--- src/rtl/pipe_pkg.sv ---
// Shared types and constants for the pipeline hazard controller.
// Register-index width, the hard-wired $0 index, the HI/LO FSM states and a source-match helper.
package pipe_pkg;

    localparam int unsigned REG_W = 5;
    localparam logic [REG_W-1:0] REG_ZERO = '0;

    typedef enum logic {
        IDLE = 1'b0,
        BUSY = 1'b1
    } md_state_t;

    // True when the ID instruction reads register r; $0 never matches.
    function automatic logic src_hit(
        input logic             use_rs,
        input logic [REG_W-1:0] rs,
        input logic             use_rt,
        input logic [REG_W-1:0] rt,
        input logic [REG_W-1:0] r
    );
        return (r != REG_ZERO) && ((use_rs && (rs == r)) || (use_rt && (rt == r)));
    endfunction

endpackage

--- src/rtl/pipe_hazard_ctrl_if.sv ---
// Pipeline-side signal bundle of the hazard controller.
// The master side drives the ID/EX/MEM fields; the slave side returns stall/flush and HI/LO status.
interface pipe_hazard_ctrl_if;

    logic [pipe_pkg::REG_W-1:0] rs_id;
    logic [pipe_pkg::REG_W-1:0] rt_id;
    logic                       use_rs_id;
    logic                       use_rt_id;
    logic                       branch_id;
    logic                       taken_id;
    logic                       hilo_use_id;
    logic [pipe_pkg::REG_W-1:0] wreg_ex;
    logic                       regwrite_ex;
    logic                       memread_ex;
    logic [pipe_pkg::REG_W-1:0] wreg_mem;
    logic                       memread_mem;
    logic                       md_start_ex;
    logic                       md_is_div;
    logic                       stall_pc;
    logic                       stall_if_id;
    logic                       flush_if_id;
    logic                       flush_id_ex;
    logic                       md_busy;
    logic                       md_done;

    modport master (
        output rs_id, rt_id, use_rs_id, use_rt_id, branch_id, taken_id, hilo_use_id,
               wreg_ex, regwrite_ex, memread_ex, wreg_mem, memread_mem,
               md_start_ex, md_is_div,
        input  stall_pc, stall_if_id, flush_if_id, flush_id_ex, md_busy, md_done
    );

    modport slave (
        input  rs_id, rt_id, use_rs_id, use_rt_id, branch_id, taken_id, hilo_use_id,
               wreg_ex, regwrite_ex, memread_ex, wreg_mem, memread_mem,
               md_start_ex, md_is_div,
        output stall_pc, stall_if_id, flush_if_id, flush_id_ex, md_busy, md_done
    );

endinterface

--- src/rtl/md_seq.sv ---
// Multiply/divide occupancy sequencer: IDLE/BUSY FSM with a latency down-counter.
// busy covers the full unit latency after the start edge; done marks the last busy cycle.
module md_seq
    import pipe_pkg::*;
#(
    parameter int unsigned MULT_CYCLES = 4,
    parameter int unsigned DIV_CYCLES  = 32,
    parameter int unsigned CNT_W       = 6
) (
    input  logic clk,
    input  logic rst,
    input  logic start,
    input  logic is_div,
    output logic busy,
    output logic done
);

    localparam logic [CNT_W-1:0] MULT_LOAD = CNT_W'(MULT_CYCLES - 1);
    localparam logic [CNT_W-1:0] DIV_LOAD  = CNT_W'(DIV_CYCLES - 1);
    localparam logic [CNT_W-1:0] CNT_ONE   = CNT_W'(1);

    md_state_t        state;
    logic [CNT_W-1:0] cnt;

    // done is registered one cycle ahead: it rises as the counter steps onto zero.
    always_ff @(posedge clk or negedge rst) begin
        if (!rst) begin
            state <= IDLE;
            cnt   <= '0;
            busy  <= 1'b0;
            done  <= 1'b0;
        end else begin
            case (state)
                IDLE: begin
                    done <= 1'b0;
                    if (start) begin
                        state <= BUSY;
                        busy  <= 1'b1;
                        cnt   <= is_div ? DIV_LOAD : MULT_LOAD;
                    end
                end
                BUSY: begin
                    if (cnt == '0) begin
                        state <= IDLE;
                        busy  <= 1'b0;
                        done  <= 1'b0;
                    end else begin
                        cnt  <= cnt - CNT_ONE;
                        done <= (cnt == CNT_ONE);
                    end
                end
            endcase
        end
    end

    // A second start while the unit is occupied is dropped; flag it in simulation.
    always_ff @(posedge clk) begin
        if (rst && (state == BUSY)) begin
            assert (!start) else $warning("md_seq: md_start_ex ignored while unit busy");
        end
    end

endmodule

--- src/rtl/pipe_hazard_ctrl.sv ---
// Central stall/flush controller for the 5-stage pipeline.
// Combines load-use, branch-operand and HI/LO hazards into one hold and squashes wrong-path fetches.
module pipe_hazard_ctrl
    import pipe_pkg::*;
#(
    parameter int unsigned MULT_CYCLES = 4,
    parameter int unsigned DIV_CYCLES  = 32,
    parameter int unsigned CNT_W       = 6
) (
    input  logic               clk,
    input  logic               rst,
    pipe_hazard_ctrl_if.slave  bus
);

    logic load_use;
    logic br_ex;
    logic br_mem;
    logic hilo_wait;
    logic hold;
    logic hit_ex;
    logic hit_mem;

    md_seq #(
        .MULT_CYCLES (MULT_CYCLES),
        .DIV_CYCLES  (DIV_CYCLES),
        .CNT_W       (CNT_W)
    ) u_md_seq (
        .clk    (clk),
        .rst    (rst),
        .start  (bus.md_start_ex),
        .is_div (bus.md_is_div),
        .busy   (bus.md_busy),
        .done   (bus.md_done)
    );

    assign hit_ex  = src_hit(bus.use_rs_id, bus.rs_id, bus.use_rt_id, bus.rt_id, bus.wreg_ex);
    assign hit_mem = src_hit(bus.use_rs_id, bus.rs_id, bus.use_rt_id, bus.rt_id, bus.wreg_mem);

    // The start cycle counts as busy so an MFLO right behind a MULT already waits.
    assign load_use  = bus.memread_ex && hit_ex;
    assign br_ex     = bus.branch_id && bus.regwrite_ex && hit_ex;
    assign br_mem    = bus.branch_id && bus.memread_mem && hit_mem;
    assign hilo_wait = bus.hilo_use_id && (bus.md_busy || bus.md_start_ex);
    assign hold      = rst && (load_use || br_ex || br_mem || hilo_wait);

    assign bus.stall_pc    = hold;
    assign bus.stall_if_id = hold;
    assign bus.flush_id_ex = hold;
    assign bus.flush_if_id = rst && bus.taken_id && !hold;

endmodule

--- src/flat_wrapper.sv ---
// flat-port wrapper written by rule: the top's interface ports become plain ports
module pipe_hazard_ctrl_flat import pipe_pkg::*;
#(
    parameter int unsigned MULT_CYCLES = 4,
    parameter int unsigned DIV_CYCLES  = 32,
    parameter int unsigned CNT_W       = 6
)
  (clk, rst, bus_rs_id, bus_rt_id, bus_use_rs_id, bus_use_rt_id, bus_branch_id, bus_taken_id, bus_hilo_use_id, bus_wreg_ex, bus_regwrite_ex, bus_memread_ex, bus_wreg_mem, bus_memread_mem, bus_md_start_ex, bus_md_is_div, bus_stall_pc, bus_stall_if_id, bus_flush_if_id, bus_flush_id_ex, bus_md_busy, bus_md_done);
  pipe_hazard_ctrl_if bus_i ();
  input  logic clk;
  input  logic rst;
  input wire logic [$bits(bus_i.rs_id)-1:0] bus_rs_id;
  input wire logic [$bits(bus_i.rt_id)-1:0] bus_rt_id;
  input wire logic [$bits(bus_i.use_rs_id)-1:0] bus_use_rs_id;
  input wire logic [$bits(bus_i.use_rt_id)-1:0] bus_use_rt_id;
  input wire logic [$bits(bus_i.branch_id)-1:0] bus_branch_id;
  input wire logic [$bits(bus_i.taken_id)-1:0] bus_taken_id;
  input wire logic [$bits(bus_i.hilo_use_id)-1:0] bus_hilo_use_id;
  input wire logic [$bits(bus_i.wreg_ex)-1:0] bus_wreg_ex;
  input wire logic [$bits(bus_i.regwrite_ex)-1:0] bus_regwrite_ex;
  input wire logic [$bits(bus_i.memread_ex)-1:0] bus_memread_ex;
  input wire logic [$bits(bus_i.wreg_mem)-1:0] bus_wreg_mem;
  input wire logic [$bits(bus_i.memread_mem)-1:0] bus_memread_mem;
  input wire logic [$bits(bus_i.md_start_ex)-1:0] bus_md_start_ex;
  input wire logic [$bits(bus_i.md_is_div)-1:0] bus_md_is_div;
  output wire logic [$bits(bus_i.stall_pc)-1:0] bus_stall_pc;
  output wire logic [$bits(bus_i.stall_if_id)-1:0] bus_stall_if_id;
  output wire logic [$bits(bus_i.flush_if_id)-1:0] bus_flush_if_id;
  output wire logic [$bits(bus_i.flush_id_ex)-1:0] bus_flush_id_ex;
  output wire logic [$bits(bus_i.md_busy)-1:0] bus_md_busy;
  output wire logic [$bits(bus_i.md_done)-1:0] bus_md_done;
  assign bus_i.rs_id = bus_rs_id;
  assign bus_i.rt_id = bus_rt_id;
  assign bus_i.use_rs_id = bus_use_rs_id;
  assign bus_i.use_rt_id = bus_use_rt_id;
  assign bus_i.branch_id = bus_branch_id;
  assign bus_i.taken_id = bus_taken_id;
  assign bus_i.hilo_use_id = bus_hilo_use_id;
  assign bus_i.wreg_ex = bus_wreg_ex;
  assign bus_i.regwrite_ex = bus_regwrite_ex;
  assign bus_i.memread_ex = bus_memread_ex;
  assign bus_i.wreg_mem = bus_wreg_mem;
  assign bus_i.memread_mem = bus_memread_mem;
  assign bus_i.md_start_ex = bus_md_start_ex;
  assign bus_i.md_is_div = bus_md_is_div;
  assign bus_stall_pc = bus_i.stall_pc;
  assign bus_stall_if_id = bus_i.stall_if_id;
  assign bus_flush_if_id = bus_i.flush_if_id;
  assign bus_flush_id_ex = bus_i.flush_id_ex;
  assign bus_md_busy = bus_i.md_busy;
  assign bus_md_done = bus_i.md_done;
  pipe_hazard_ctrl #(.MULT_CYCLES(MULT_CYCLES), .DIV_CYCLES(DIV_CYCLES), .CNT_W(CNT_W)) u_core (.clk(clk), .rst(rst), .bus(bus_i));
endmodule
--- config.mk ---
export PLATFORM = ihp-sg13g2
export DESIGN_NAME = pipe_hazard_ctrl_flat
export DESIGN_NICKNAME = d
export VERILOG_FILES = /design/src/rtl/pipe_pkg.sv /design/src/rtl/pipe_hazard_ctrl_if.sv /design/src/rtl/md_seq.sv /design/src/rtl/pipe_hazard_ctrl.sv /design/src/flat_wrapper.sv
export SDC_FILE = /design/constraint.sdc
export NUM_CORES = 1
export LEC_CHECK = 0
export ABC_AREA = 0
export BUFFER_PORTS_ARGS = -buffer_cell sg13g2_buf_2
export CORE_AREA = 20 20 83 86
export CTS_BUF_LIST = sg13g2_buf_4 sg13g2_buf_8
export CTS_CLUSTER_DIAMETER = 150
export DETAILED_ROUTE_END_ITERATION = 16
export DIE_AREA = 0 0 103 106
export PLACE_DENSITY_LB_ADDON = 0.12
export SKIP_CTS_REPAIR_TIMING = 1
export SLEW_MARGIN = 20
export SYNTH_ARGS = -nofsm -noshare
export SYNTH_HDL_FRONTEND = slang
export SYNTH_SLANG_ARGS = --single-unit
export TNS_END_PERCENT = 10
--- constraint.sdc ---
create_clock -name clk -period 1.08 [get_ports clk]
set_input_delay 0.162 -clock clk [delete_from_list [all_inputs] [get_ports clk]]
set_output_delay 0.162 -clock clk [all_outputs]
set_load 0.005 [all_outputs]
==> summary.md, run 1 <==
| Metric | Value |
|---|---|
| Run status | complete, no violations |
| Synthesized-area fraction occupied by ao, oa, aoi and oai cells | 0.140 |
| Worst setup path category | primary input to output pin |
| Hold Vio Cnt, Final | 0 |
| Total clock buffers created by CTS | 3 |
| Number of library cell types mapped by synthesis | 23 |
| Tap cells | 0 |
| Number of cell instances on the worst register-to-register path | 4 |
| Filler cell count | 225 |
| Max-capacitance violation count | 0 |
| Count of boundary I/O pins | 38 |
| Clock tree sinks | 9 |
| Number of global-route vias before repair | 778 |
| Post-synthesis simple-gate area fraction | 0.253 |
| Overall track demand over capacity in global routing | 0.0405 |
| Leading area contributor after synthesis | sg13g2_dfrbpq_1 |
| Gpl congestion | 0.570 |
| Longest individual stage delay on the worst path | 180 ps |
| Post-route DRC | 0 |
| Fraction of synthesized cell area taken by the top area cell type | 0.324 |
| Critical Path, Cell by Cell | buf_8, xor2_1, nor4_2, a22oi_1, nand3b_1, nand3_1, buf_2 |
| Largest net degree at the start of global routing | 9 |
| Yosys Warn Count | 1 |
| Core region area | 3770 µm² |
| Worst skew pair latency | 160 ps |
| Area added between synthesis and finish | 43.9% |
| Top post-synthesis cells by area | sg13g2_dfrbpq_1, sg13g2_xor2_1, sg13g2_nor4_1 |
| Area occupied by registers | 441 µm² |
| Leftover overflow at the end of global routing | 0 |
| Antenna violations before repair | 0 |
| Worst setup startpoint | bus_rs_id[3] |
| Count of nets after finishing | 167 |
| Startpoint class of the critical path | primary input |
| Top-count cell post-synth | sg13g2_xor2_1 |
| TritonRoute pass-1 iters | 4 |
| Leakage | 126 nW |
| Maximum buffer depth of the clock tree | 2 |
| TritonCTS clock tree | done |
| Via Count | 762 |
| Sum of net half-perimeters after detailed placement | 2740 µm |
| Transition at the pin with the smallest max-transition slack | 223 ps |
| Final critical-path required period | 1060 ps |
| Endpoint type of the worst setup path | output pin |
| Post-layout utilization of the core | 0.520 |
| Required time of the critical path | 920 ps |
| Fraction of layout cells with a size suffix above 1 | 0.358 |
| Primary flip-flop cell chosen by synthesis mapping | sg13g2_dfrbpq_1 |
| Cell Pwr Density | 678 nW/µm² |
| Total Die Area | 10900 µm² |
| Post-route clock period utilization | 0.981 |
| Rel. slew slack | 0.911 |
| Design Area, Final | 1960 µm² |
| Worst setup path endpoint | bus_stall_pc |
| Cell chosen for the clock root | sg13g2_buf_4 |
| Ranking of synthesized cells by instance count | sg13g2_xor2_1, sg13g2_dfrbpq_1, sg13g2_and2_1, sg13g2_a21oi_1, sg13g2_nor4_1 |
| Worst vdd rail ir drop | 0.00231 V |
| Die span in x | 103 µm |
| Worst R2R End | u_core.u_md_seq.cnt[2] |
| # H-tree levels | 1 |
| Number of cells produced by synthesis | 92 |
| Syn_area_per_cell | 14.8 µm² |
| Unrepaired setup endpoints after global routing | yes |
| Final antenna-violating net count | 0 |
| Die boundary height | 106 µm |
| Class of the tightest hold or removal check | primary input to async pin |
| Number of endpoints failing setup at the final stage | 0 |
| Post-synthesis mux area share | 0.0133 |
| Worst-case setup margin in the final layout | 20.7 ps |
| Master of the slowest instance on the critical path | sg13g2_nor4_2 |
| Number of max-fanout violations in the final report | 0 |
| Critical R2R Launch | u_core.u_md_seq.cnt[1] |
| Routed via count divided by cell count | 5.69 |
| Post-place instance area | 1690 µm² |
| Number of DRC markers after the initial detailed-route iteration | 31 |
| Mapped Nets | 124 |
| Worst hold margin | 202 ps |
| Overall power consumption | 1.33 mW |
| Post-Place Setup Slack | -46.2 ps |
| Seq/Total Area, Yosys | 0.324 |
| Total Routed Length | 3450 µm |
| Global-route wire length before repair | 4830 µm |
| Parity-gate share of the synthesized area counting xor and xnor cells | 0.224 |
| CP Max Fanout | 3 |
| WL/cell | 25.7 µm |
| Main combinational cell family by area after synthesis | simple AND/OR/NAND/NOR gates |
| Clock-pin transition on the worst setup and hold timing paths | 40 ps |
| Number of synthesized register bits | 9 |
| Port buffer count | 37 |
| Netlist Area Pre-Place | 1360 µm² |
| Achievable frequency | 0.944 GHz |
| Area used by multi-input combinational logic | 913 µm² |
| Initial Utilization | 0.361 |
| Final setup skew | 1.11 ps |
| Number of diodes added for antenna fixing | 0 |
| Final number of max-transition violations | 0 |
| Number of rows in the core area | 16 |
| Minimum setup slack among reg-to-reg paths | 140 ps |
| Data arrival time at the worst-slack endpoint | 900 ps |
-- layer usage --
metal | part of all wire | global-route usage | routed length (µm)
Metal2 | 0.55 | 0.104 | 1910
Metal3 | 0.42 | 0.0635 | 1450
Metal4 | 0.026 | 0 | 90
Metal5 | 0 | 0 | 0
-- where the power goes --
| group | switching [mW] | internal [mW] |
|---|---|---|
| clock network | 0.0710 | 0.104 |
| logic | 0.210 | 0.246 |
| registers | 0.0762 | 0.622 |
| total | 0.358 | 0.973 |
-- logic make-up after synthesis --
group | after synthesis
AO/OA/AOI/OAI | 18
multiplexers | 1
AND/OR/NAND/NOR | 34
buffers and inverters | 9
flip-flops | 9
XOR/XNOR | 21
-- flip-flops by register name, indices dropped and copies added (netlist names) --
register,cells
u_core.u_md_seq.cnt,6
u_core.u_md_seq.state,1
u_core.u_md_seq.busy,1
u_core.u_md_seq.done,1
-- area by class of cell --
cell class | instances | share of cell area
sequential | 9 | 0.225
timing repair buffer | 42 | 0.271
inverter | 5 | 0.0139
multi-input combinational | 74 | 0.465
clock inverter | 1 | 0.00278
clock buffer | 3 | 0.0222
-- worst min path at each step --
stage | start | to | slack [ps] | cells after the start
after floorplan | rst | u_core.u_md_seq.busy | 260 | 0
after global placement | u_core.u_md_seq.cnt[5] | u_core.u_md_seq.cnt[5] | 300 | 2
after detailed placement | u_core.u_md_seq.cnt[5] | u_core.u_md_seq.cnt[5] | 300 | 2
after CTS | rst | u_core.u_md_seq.busy | 200 | 1
after global routing | rst | u_core.u_md_seq.busy | 210 | 1
final | rst | u_core.u_md_seq.busy | 200 | 1
-- worst max-delay path, delay by kind of cell --
family,cells,cell delay (ps)
AOI/OAI and AO/OA,1,100
xor gates and xnor gates,1,120
buffers and inverters,2,150
and+or+nand+nor,3,370
-- cells in the final DEF, fill, tap and decap left out, types with 3 or more instances in the layout --
cell type | synthesis | layout
sg13g2_buf_2 | 0 | 29
sg13g2_dfrbpq_1 | 9 | 9
sg13g2_xnor2_1 | 4 | 4
sg13g2_inv_1 | 5 | 6
sg13g2_nand3b_1 | 3 | 3
sg13g2_buf_8 | 0 | 6
sg13g2_buf_1 | 3 | 5
sg13g2_and2_1 | 7 | 7
sg13g2_xor2_1 | 17 | 17
sg13g2_a21o_1 | 3 | 3
sg13g2_a21oi_1 | 6 | 6
sg13g2_a22oi_1 | 3 | 3
sg13g2_nand2b_1 | 3 | 3
sg13g2_nor4_2 | 0 | 5
sg13g2_buf_4 | 1 | 3
sg13g2_nor2_1 | 5 | 5
sg13g2_o21ai_1 | 4 | 4
-- through the flow --
| step | setup TNS (ps) | std cells |
|---|---|---|
| 2_1_floorplan | 0 | 92 |
| 3_3_place_gp | -181 | 129 |
| 3_5_place_dp | -167 | 129 |
| 4_1_cts | -172 | 133 |
| 5_1_grt | -95.4 | 134 |
| 6_report | 0 | 134 |
Note: power is estimated with default switching activity, not from simulation.
==> run 2: changes to the inputs <==
--- a/config.mk
+++ b/config.mk
@@ -7,6 +7,8 @@
 export LEC_CHECK = 0
 export ABC_AREA = 0
 export BUFFER_PORTS_ARGS = -buffer_cell sg13g2_buf_2
+export CELL_PAD_IN_SITES_DETAIL_PLACEMENT = 1
+export CELL_PAD_IN_SITES_GLOBAL_PLACEMENT = 1
 export CORE_AREA = 20 20 83 86
 export CTS_BUF_LIST = sg13g2_buf_4 sg13g2_buf_8
 export CTS_CLUSTER_DIAMETER = 150
==> run 2 against run 1 <==
First-iteration DRC count is 9.7% lower. Via count is 0.39% lower. Global-route usage is 0.39 points higher. Clock-buffer cell count stayed put. Highest routed layer unchanged.
==> summary.md, run 2 (synthesis results as in run 1) <==
| Metric | Value |
|---|---|
| Leakage | 114 nW |
| TritonRoute pass-1 iters | 4 |
| Transition at the pin with the smallest max-transition slack | 176 ps |
| Port buffer count | 37 |
| Worst-case setup margin in the final layout | 30.1 ps |
| Cell Pwr Density | 692 nW/µm² |
| Worst skew pair latency | 160 ps |
| Worst R2R End | u_core.u_md_seq.cnt[2] |
| Via Count | 759 |
| Routed via count divided by cell count | 5.62 |
| Core region area | 3770 µm² |
| GR Util Metal2 | 0.104 |
| Count of boundary I/O pins | 38 |
| Number of global-route vias before repair | 876 |
| Most repeated library cell on the critical path | sg13g2_buf_2 |
| Number of endpoints failing setup at the final stage | 0 |
| Final antenna-violating net count | 0 |
| Clock-pin transition on the worst setup and hold timing paths | 40 ps |
| Number of max-fanout violations in the final report | 0 |
| Count of nets after finishing | 168 |
| Post-route clock period utilization | 0.972 |
| Unrepaired setup endpoints after global routing | yes |
| Overall power consumption | 1.34 mW |
| Gpl congestion | 0.537 |
| Required time of the critical path | 920 ps |
| Metal4 capacity usage during global routing | 0 |
| Master of the slowest instance on the critical path | sg13g2_and4_1 |
| # H-tree levels | 1 |
| Minimum setup slack among reg-to-reg paths | 140 ps |
| Critical Path, Cell by Cell | buf_2, xor2_1, nor4_2, a22oi_1, nand2b_1, and4_1, buf_2 |
| Endpoint type of the worst setup path | output pin |
| Final setup TNS | 0 ps |
| Startpoint class of the critical path | primary input |
| Final number of max-transition violations | 0 |
| WL/cell | 26.1 µm |
| Number of DRC markers after the initial detailed-route iteration | 28 |
| CP Max Fanout | 3 |
| TritonCTS clock tree | done |
| Flip-flop count of the largest register after layout | 6 |
| Total Routed Length | 3520 µm |
| Die boundary height | 106 µm |
| Final critical-path required period | 1050 ps |
| Buffers & Inverters on Critical Path | 2 |
| Initial Utilization | 0.361 |
| Number of rows in the core area | 16 |
| Largest net degree at the start of global routing | 9 |
| Final setup skew | 3.22 ps |
| Most frequent cells in the layout | sg13g2_buf_2, sg13g2_xor2_1, sg13g2_dfrbpq_1 |
| Post-Place Setup Slack | -62.1 ps |
| Die span in x | 103 µm |
| Longest individual stage delay on the worst path | 160 ps |
| Worst hold endpoint | u_core.u_md_seq.busy |
| Tap cells | 0 |
| Global-route wire length before repair | 5320 µm |
| Number of cell instances on the worst register-to-register path | 4 |
| Commonest non-fill, non-tap cell in the layout | sg13g2_buf_2 |
| Global-route layer with the greatest usage | Metal2 |
| Worst hold margin | 250 ps |
| Number of placed instances with taps included | 131 |
| Post-layout utilization of the core | 0.513 |
| Max-capacitance violation count | 0 |
| Rel. slew slack | 0.930 |
| Worst setup path category | primary input to output pin |
| Data arrival time at the worst-slack endpoint | 890 ps |
| Post-place instance area | 1710 µm² |
| Critical R2R Launch | u_core.u_md_seq.cnt[2] |
| Achievable frequency | 0.952 GHz |
| Total Die Area | 10900 µm² |
| Antenna violations before repair | 0 |
| Fraction of layout cells with a size suffix above 1 | 0.348 |
| CP top delay family | simple AND/OR/NAND/NOR gates |
| Total clock buffers created by CTS | 3 |
| Hold Vio Cnt, Final | 0 |
| Overall track demand over capacity in global routing | 0.0444 |
| Clock tree sinks | 9 |
| Worst hold start | bus_md_start_ex |
| Sum of net half-perimeters after detailed placement | 3020 µm |
| Design Area, Final | 1940 µm² |
| Worst vdd rail ir drop | 0.00704 V |
| GR Layer Usage Metal3 | 0.0774 |
| Number of cells in the finished layout apart from fillers | 135 |
| Number of cells on the worst hold path | 3 |
| Run status | complete, no violations |
| Number of diodes added for antenna fixing | 0 |
| Cell chosen for the clock root | sg13g2_buf_4 |
| Maximum buffer depth of the clock tree | 2 |
| Class of the tightest hold or removal check | primary input to flop |
| Area added between synthesis and finish | 42.1% |
| Leftover overflow at the end of global routing | 0 |
| Largest register by flop count | u_core.u_md_seq.cnt |
| Post-route DRC | 0 |
## run 2: cell types whose count changed in the layout (fill, tap and decap cells not counted), sizes merged
cell,previous run,this run
buf,45,46
## run 2: cell type report
| cell class | count | area [µm²] |
|---|---|---|
| Clock buffer | 3 | 43.5 |
| Clock inverter | 1 | 5.44 |
| Fill cell | 276 | 1840 |
| Inverter | 5 | 27.2 |
| Multi-Input combinational cell | 74 | 902 |
| Sequential cell | 9 | 441 |
| Timing Repair Buffer | 43 | 517 |
## run 2: worst register-to-register path, stage by stage (launching register included)
cell	delay [ps]
sg13g2_dfrbpq_1	210
sg13g2_nor3_2	150
sg13g2_nand2_2	70
sg13g2_a21o_1	200
sg13g2_a221oi_1	160
## run 2: layer usage
metal | routed length [µm] | vias up
Metal5 | 0 | -
Metal4 | 24 | 0
Metal3 | 1600 | 8
Metal2 | 1900 | 340
Metal1 | - | 411
## run 2: how the worst max path moves through the flow
stage	from	slack, ps	endpoint	cells after the start
floorplan	bus_wreg_ex[2]	160	bus_stall_if_id	6
global placement	bus_wreg_ex[2]	-50	bus_stall_if_id	7
detailed placement	bus_wreg_ex[2]	-60	bus_flush_id_ex	7
CTS	bus_wreg_ex[2]	-60	bus_flush_id_ex	7
global route	bus_rt_id[4]	-70	bus_flush_id_ex	7
finish	bus_wreg_ex[2]	30	bus_flush_if_id	7
## run 2: power by group
part           internal, mW  total, mW  switching, mW
clock network         0.104      0.177         0.0724
registers             0.622      0.700         0.0779
logic                 0.246      0.463          0.216
total                 0.973       1.34          0.367
==> run 3: changes to the inputs <==
--- a/config.mk
+++ b/config.mk
@@ -14,9 +14,9 @@
 export CTS_CLUSTER_DIAMETER = 150
 export DETAILED_ROUTE_END_ITERATION = 16
 export DIE_AREA = 0 0 103 106
+export MAX_ROUTING_LAYER = Metal4
 export PLACE_DENSITY_LB_ADDON = 0.12
 export SKIP_CTS_REPAIR_TIMING = 1
-export SLEW_MARGIN = 20
 export SYNTH_ARGS = -nofsm -noshare
 export SYNTH_HDL_FRONTEND = slang
 export SYNTH_SLANG_ARGS = --single-unit
==> run 3 against run 2 <==
Critical path depth unchanged. Fmax up 0.55%. Total power about the same. Setup slack better by 5.8 ps. Routed wire length up 0.43%. Clock-buffer cell count unchanged. Register-to-register slack about the same. First-iteration DRC count down 7.1%. Critical path type unchanged. Largest power group unchanged.
==> summary.md, run 3 (synthesis results as in run 1) <==
| Metric | Value |
|---|---|
| Cell Pwr Density | 693 nW/µm² |
| Maximum buffer depth of the clock tree | 2 |
| Max-capacitance violation count | 0 |
| Total Die Area | 10900 µm² |
| Largest register by flop count | u_core.u_md_seq.cnt |
| Total clock buffers created by CTS | 3 |
| Largest net degree at the start of global routing | 9 |
| Transition at the pin with the smallest max-transition slack | 183 ps |
| Hold Vio Cnt, Final | 0 |
| CP Max Fanout | 3 |
| Master of the slowest instance on the critical path | sg13g2_nor4_2 |
| Gpl congestion | 0.671 |
| Achievable frequency | 0.958 GHz |
| Area added between synthesis and finish | 42.1% |
| TritonRoute pass-1 iters | 2 |
| Antenna violations before repair | 0 |
| Overall track demand over capacity in global routing | 0.0624 |
| Cell chosen for the clock root | sg13g2_buf_4 |
| Count of nets after finishing | 168 |
| Initial Utilization | 0.361 |
| Die boundary height | 106 µm |
| Design Area, Final | 1940 µm² |
| Class of the tightest hold or removal check | primary input to flop |
| Startpoint class of the critical path | primary input |
| Fraction of layout cells with a size suffix above 1 | 0.348 |
| Final antenna-violating net count | 0 |
| Final critical-path required period | 1040 ps |
| Clock-pin transition on the worst setup and hold timing paths | 40 ps |
| Die span in x | 103 µm |
| Worst vdd rail ir drop | 0.00702 V |
| Run status | complete, no violations |
| Final number of max-transition violations | 0 |
| Tap cells | 0 |
| Combinational Power Share | 0.346 |
| Commonest non-fill, non-tap cell in the layout | sg13g2_buf_2 |
| Unrepaired setup endpoints after global routing | yes |
| Buffers & Inverters on Critical Path | 2 |
| Power share of the clock group | 0.131 |
| Leakage | 114 nW |
| Data arrival time at the worst-slack endpoint | 880 ps |
| Critical Path, Cell by Cell | buf_2, xor2_1, nor4_2, a22oi_1, nand3b_1, nand3_1, buf_2 |
| Sw power | 368 µW |
| Post-route clock period utilization | 0.967 |
| Post-place instance area | 1710 µm² |
| Worst skew pair latency | 160 ps |
| Clock tree sinks | 9 |
| Power share of the sequential group | 0.523 |
| Sum of net half-perimeters after detailed placement | 3020 µm |
| Post-route DRC | 0 |
| Post-Place Setup Slack | -62.1 ps |
| Internal Power | 973 µW |
| Minimum setup slack among reg-to-reg paths | 140 ps |
| Overall power consumption | 1.34 mW |
| # H-tree levels | 1 |
| Worst setup path category | primary input to output pin |
| Rel. slew slack | 0.927 |
| Fraction of power spent switching nets | 0.274 |
| Number of DRC markers after the initial detailed-route iteration | 26 |
| Global-route wire length before repair | 5310 µm |
| Leftover overflow at the end of global routing | 0 |
| Number of max-fanout violations in the final report | 0 |
| Most frequent cells in the layout | sg13g2_buf_2, sg13g2_xor2_1, sg13g2_dfrbpq_1 |
| Number of endpoints failing setup at the final stage | 0 |
| Number of diodes added for antenna fixing | 0 |
| Endpoint type of the worst setup path | output pin |
| Number of rows in the core area | 16 |
| Port buffer count | 37 |
| Most repeated library cell on the critical path | sg13g2_buf_2 |
| Via Count | 754 |
| Total Routed Length | 3540 µm |
| Longest individual stage delay on the worst path | 140 ps |
| TritonCTS clock tree | done |
| Number of global-route vias before repair | 886 |
| Count of boundary I/O pins | 38 |
| Routed via count divided by cell count | 5.59 |
| Required time of the critical path | 920 ps |
| CP top delay family | simple AND/OR/NAND/NOR gates |
| Core region area | 3770 µm² |
| Flip-flop count of the largest register after layout | 6 |
| WL/cell | 26.2 µm |
| Final setup skew | 2.79 ps |
| Worst-case setup margin in the final layout | 35.9 ps |
==> run 3: power groups by stage <==
stage | Clock [mW] | Sequential [mW] | Combinational (mW)
2_1_floorplan | 0 | 0.690 | 0.299
3_3_place_gp | 0 | 0.701 | 0.429
3_5_place_dp | 0 | 0.705 | 0.430
4_1_cts | 0.182 | 0.701 | 0.437
5_1_grt | 0.199 | 0.714 | 0.520
6_report | 0.176 | 0.701 | 0.464
==> run 3: worst register-to-register path, stage delays in order (launching register included) <==
cell and delay (ps):
sg13g2_dfrbpq_1 210, sg13g2_nor3_2 150, sg13g2_nand2_2 70, sg13g2_a21o_1 210
sg13g2_a221oi_1 160
==> run 3: final cells by class <==
cell class                 count  area [µm²]
clock buffer                   3        43.5
clock inverter                 1        5.44
fill                         276        1840
inverter                       5        27.2
timing repair buffer          43         517
sequential                     9         441
multi-input combinational     74         902
==> run 3: per-layer routing <==
layer / wire, µm / track usage / vias to the layer above
Metal5: 0 / - / -
Metal4: 18 / 0 / 0
Metal3: 1580 / 0.0777 / 5
Metal2: 1940 / 0.103 / 338
Metal1: - / - / 411
==> run 3: path summary, 6_finish.rpt <==
path                                        start                     end  cells after the start
min in group asynchronous                     rst    u_core.u_md_seq.busy                      2
min reg2reg                  u_core.u_md_seq.busy    u_core.u_md_seq.busy                      2
min                               bus_md_start_ex    u_core.u_md_seq.busy                      3
max                               bus_wreg_mem[4]            bus_stall_pc                      7
max in group asynchronous                     rst  u_core.u_md_seq.cnt[2]                      2
max reg2reg                u_core.u_md_seq.cnt[2]  u_core.u_md_seq.cnt[2]                      4
==> run 3: per-stage QoR <==
step                      utilization  TNS, ps  instances  hold slack [ps]
after floorplan                     -        0         92              259
after global placement          0.452     -182        131              292
after detailed placement        0.452     -227        131              304
after CTS                       0.465     -227        135              251
after global routing            0.513     -229        135              268
final                           0.513        0        135              250
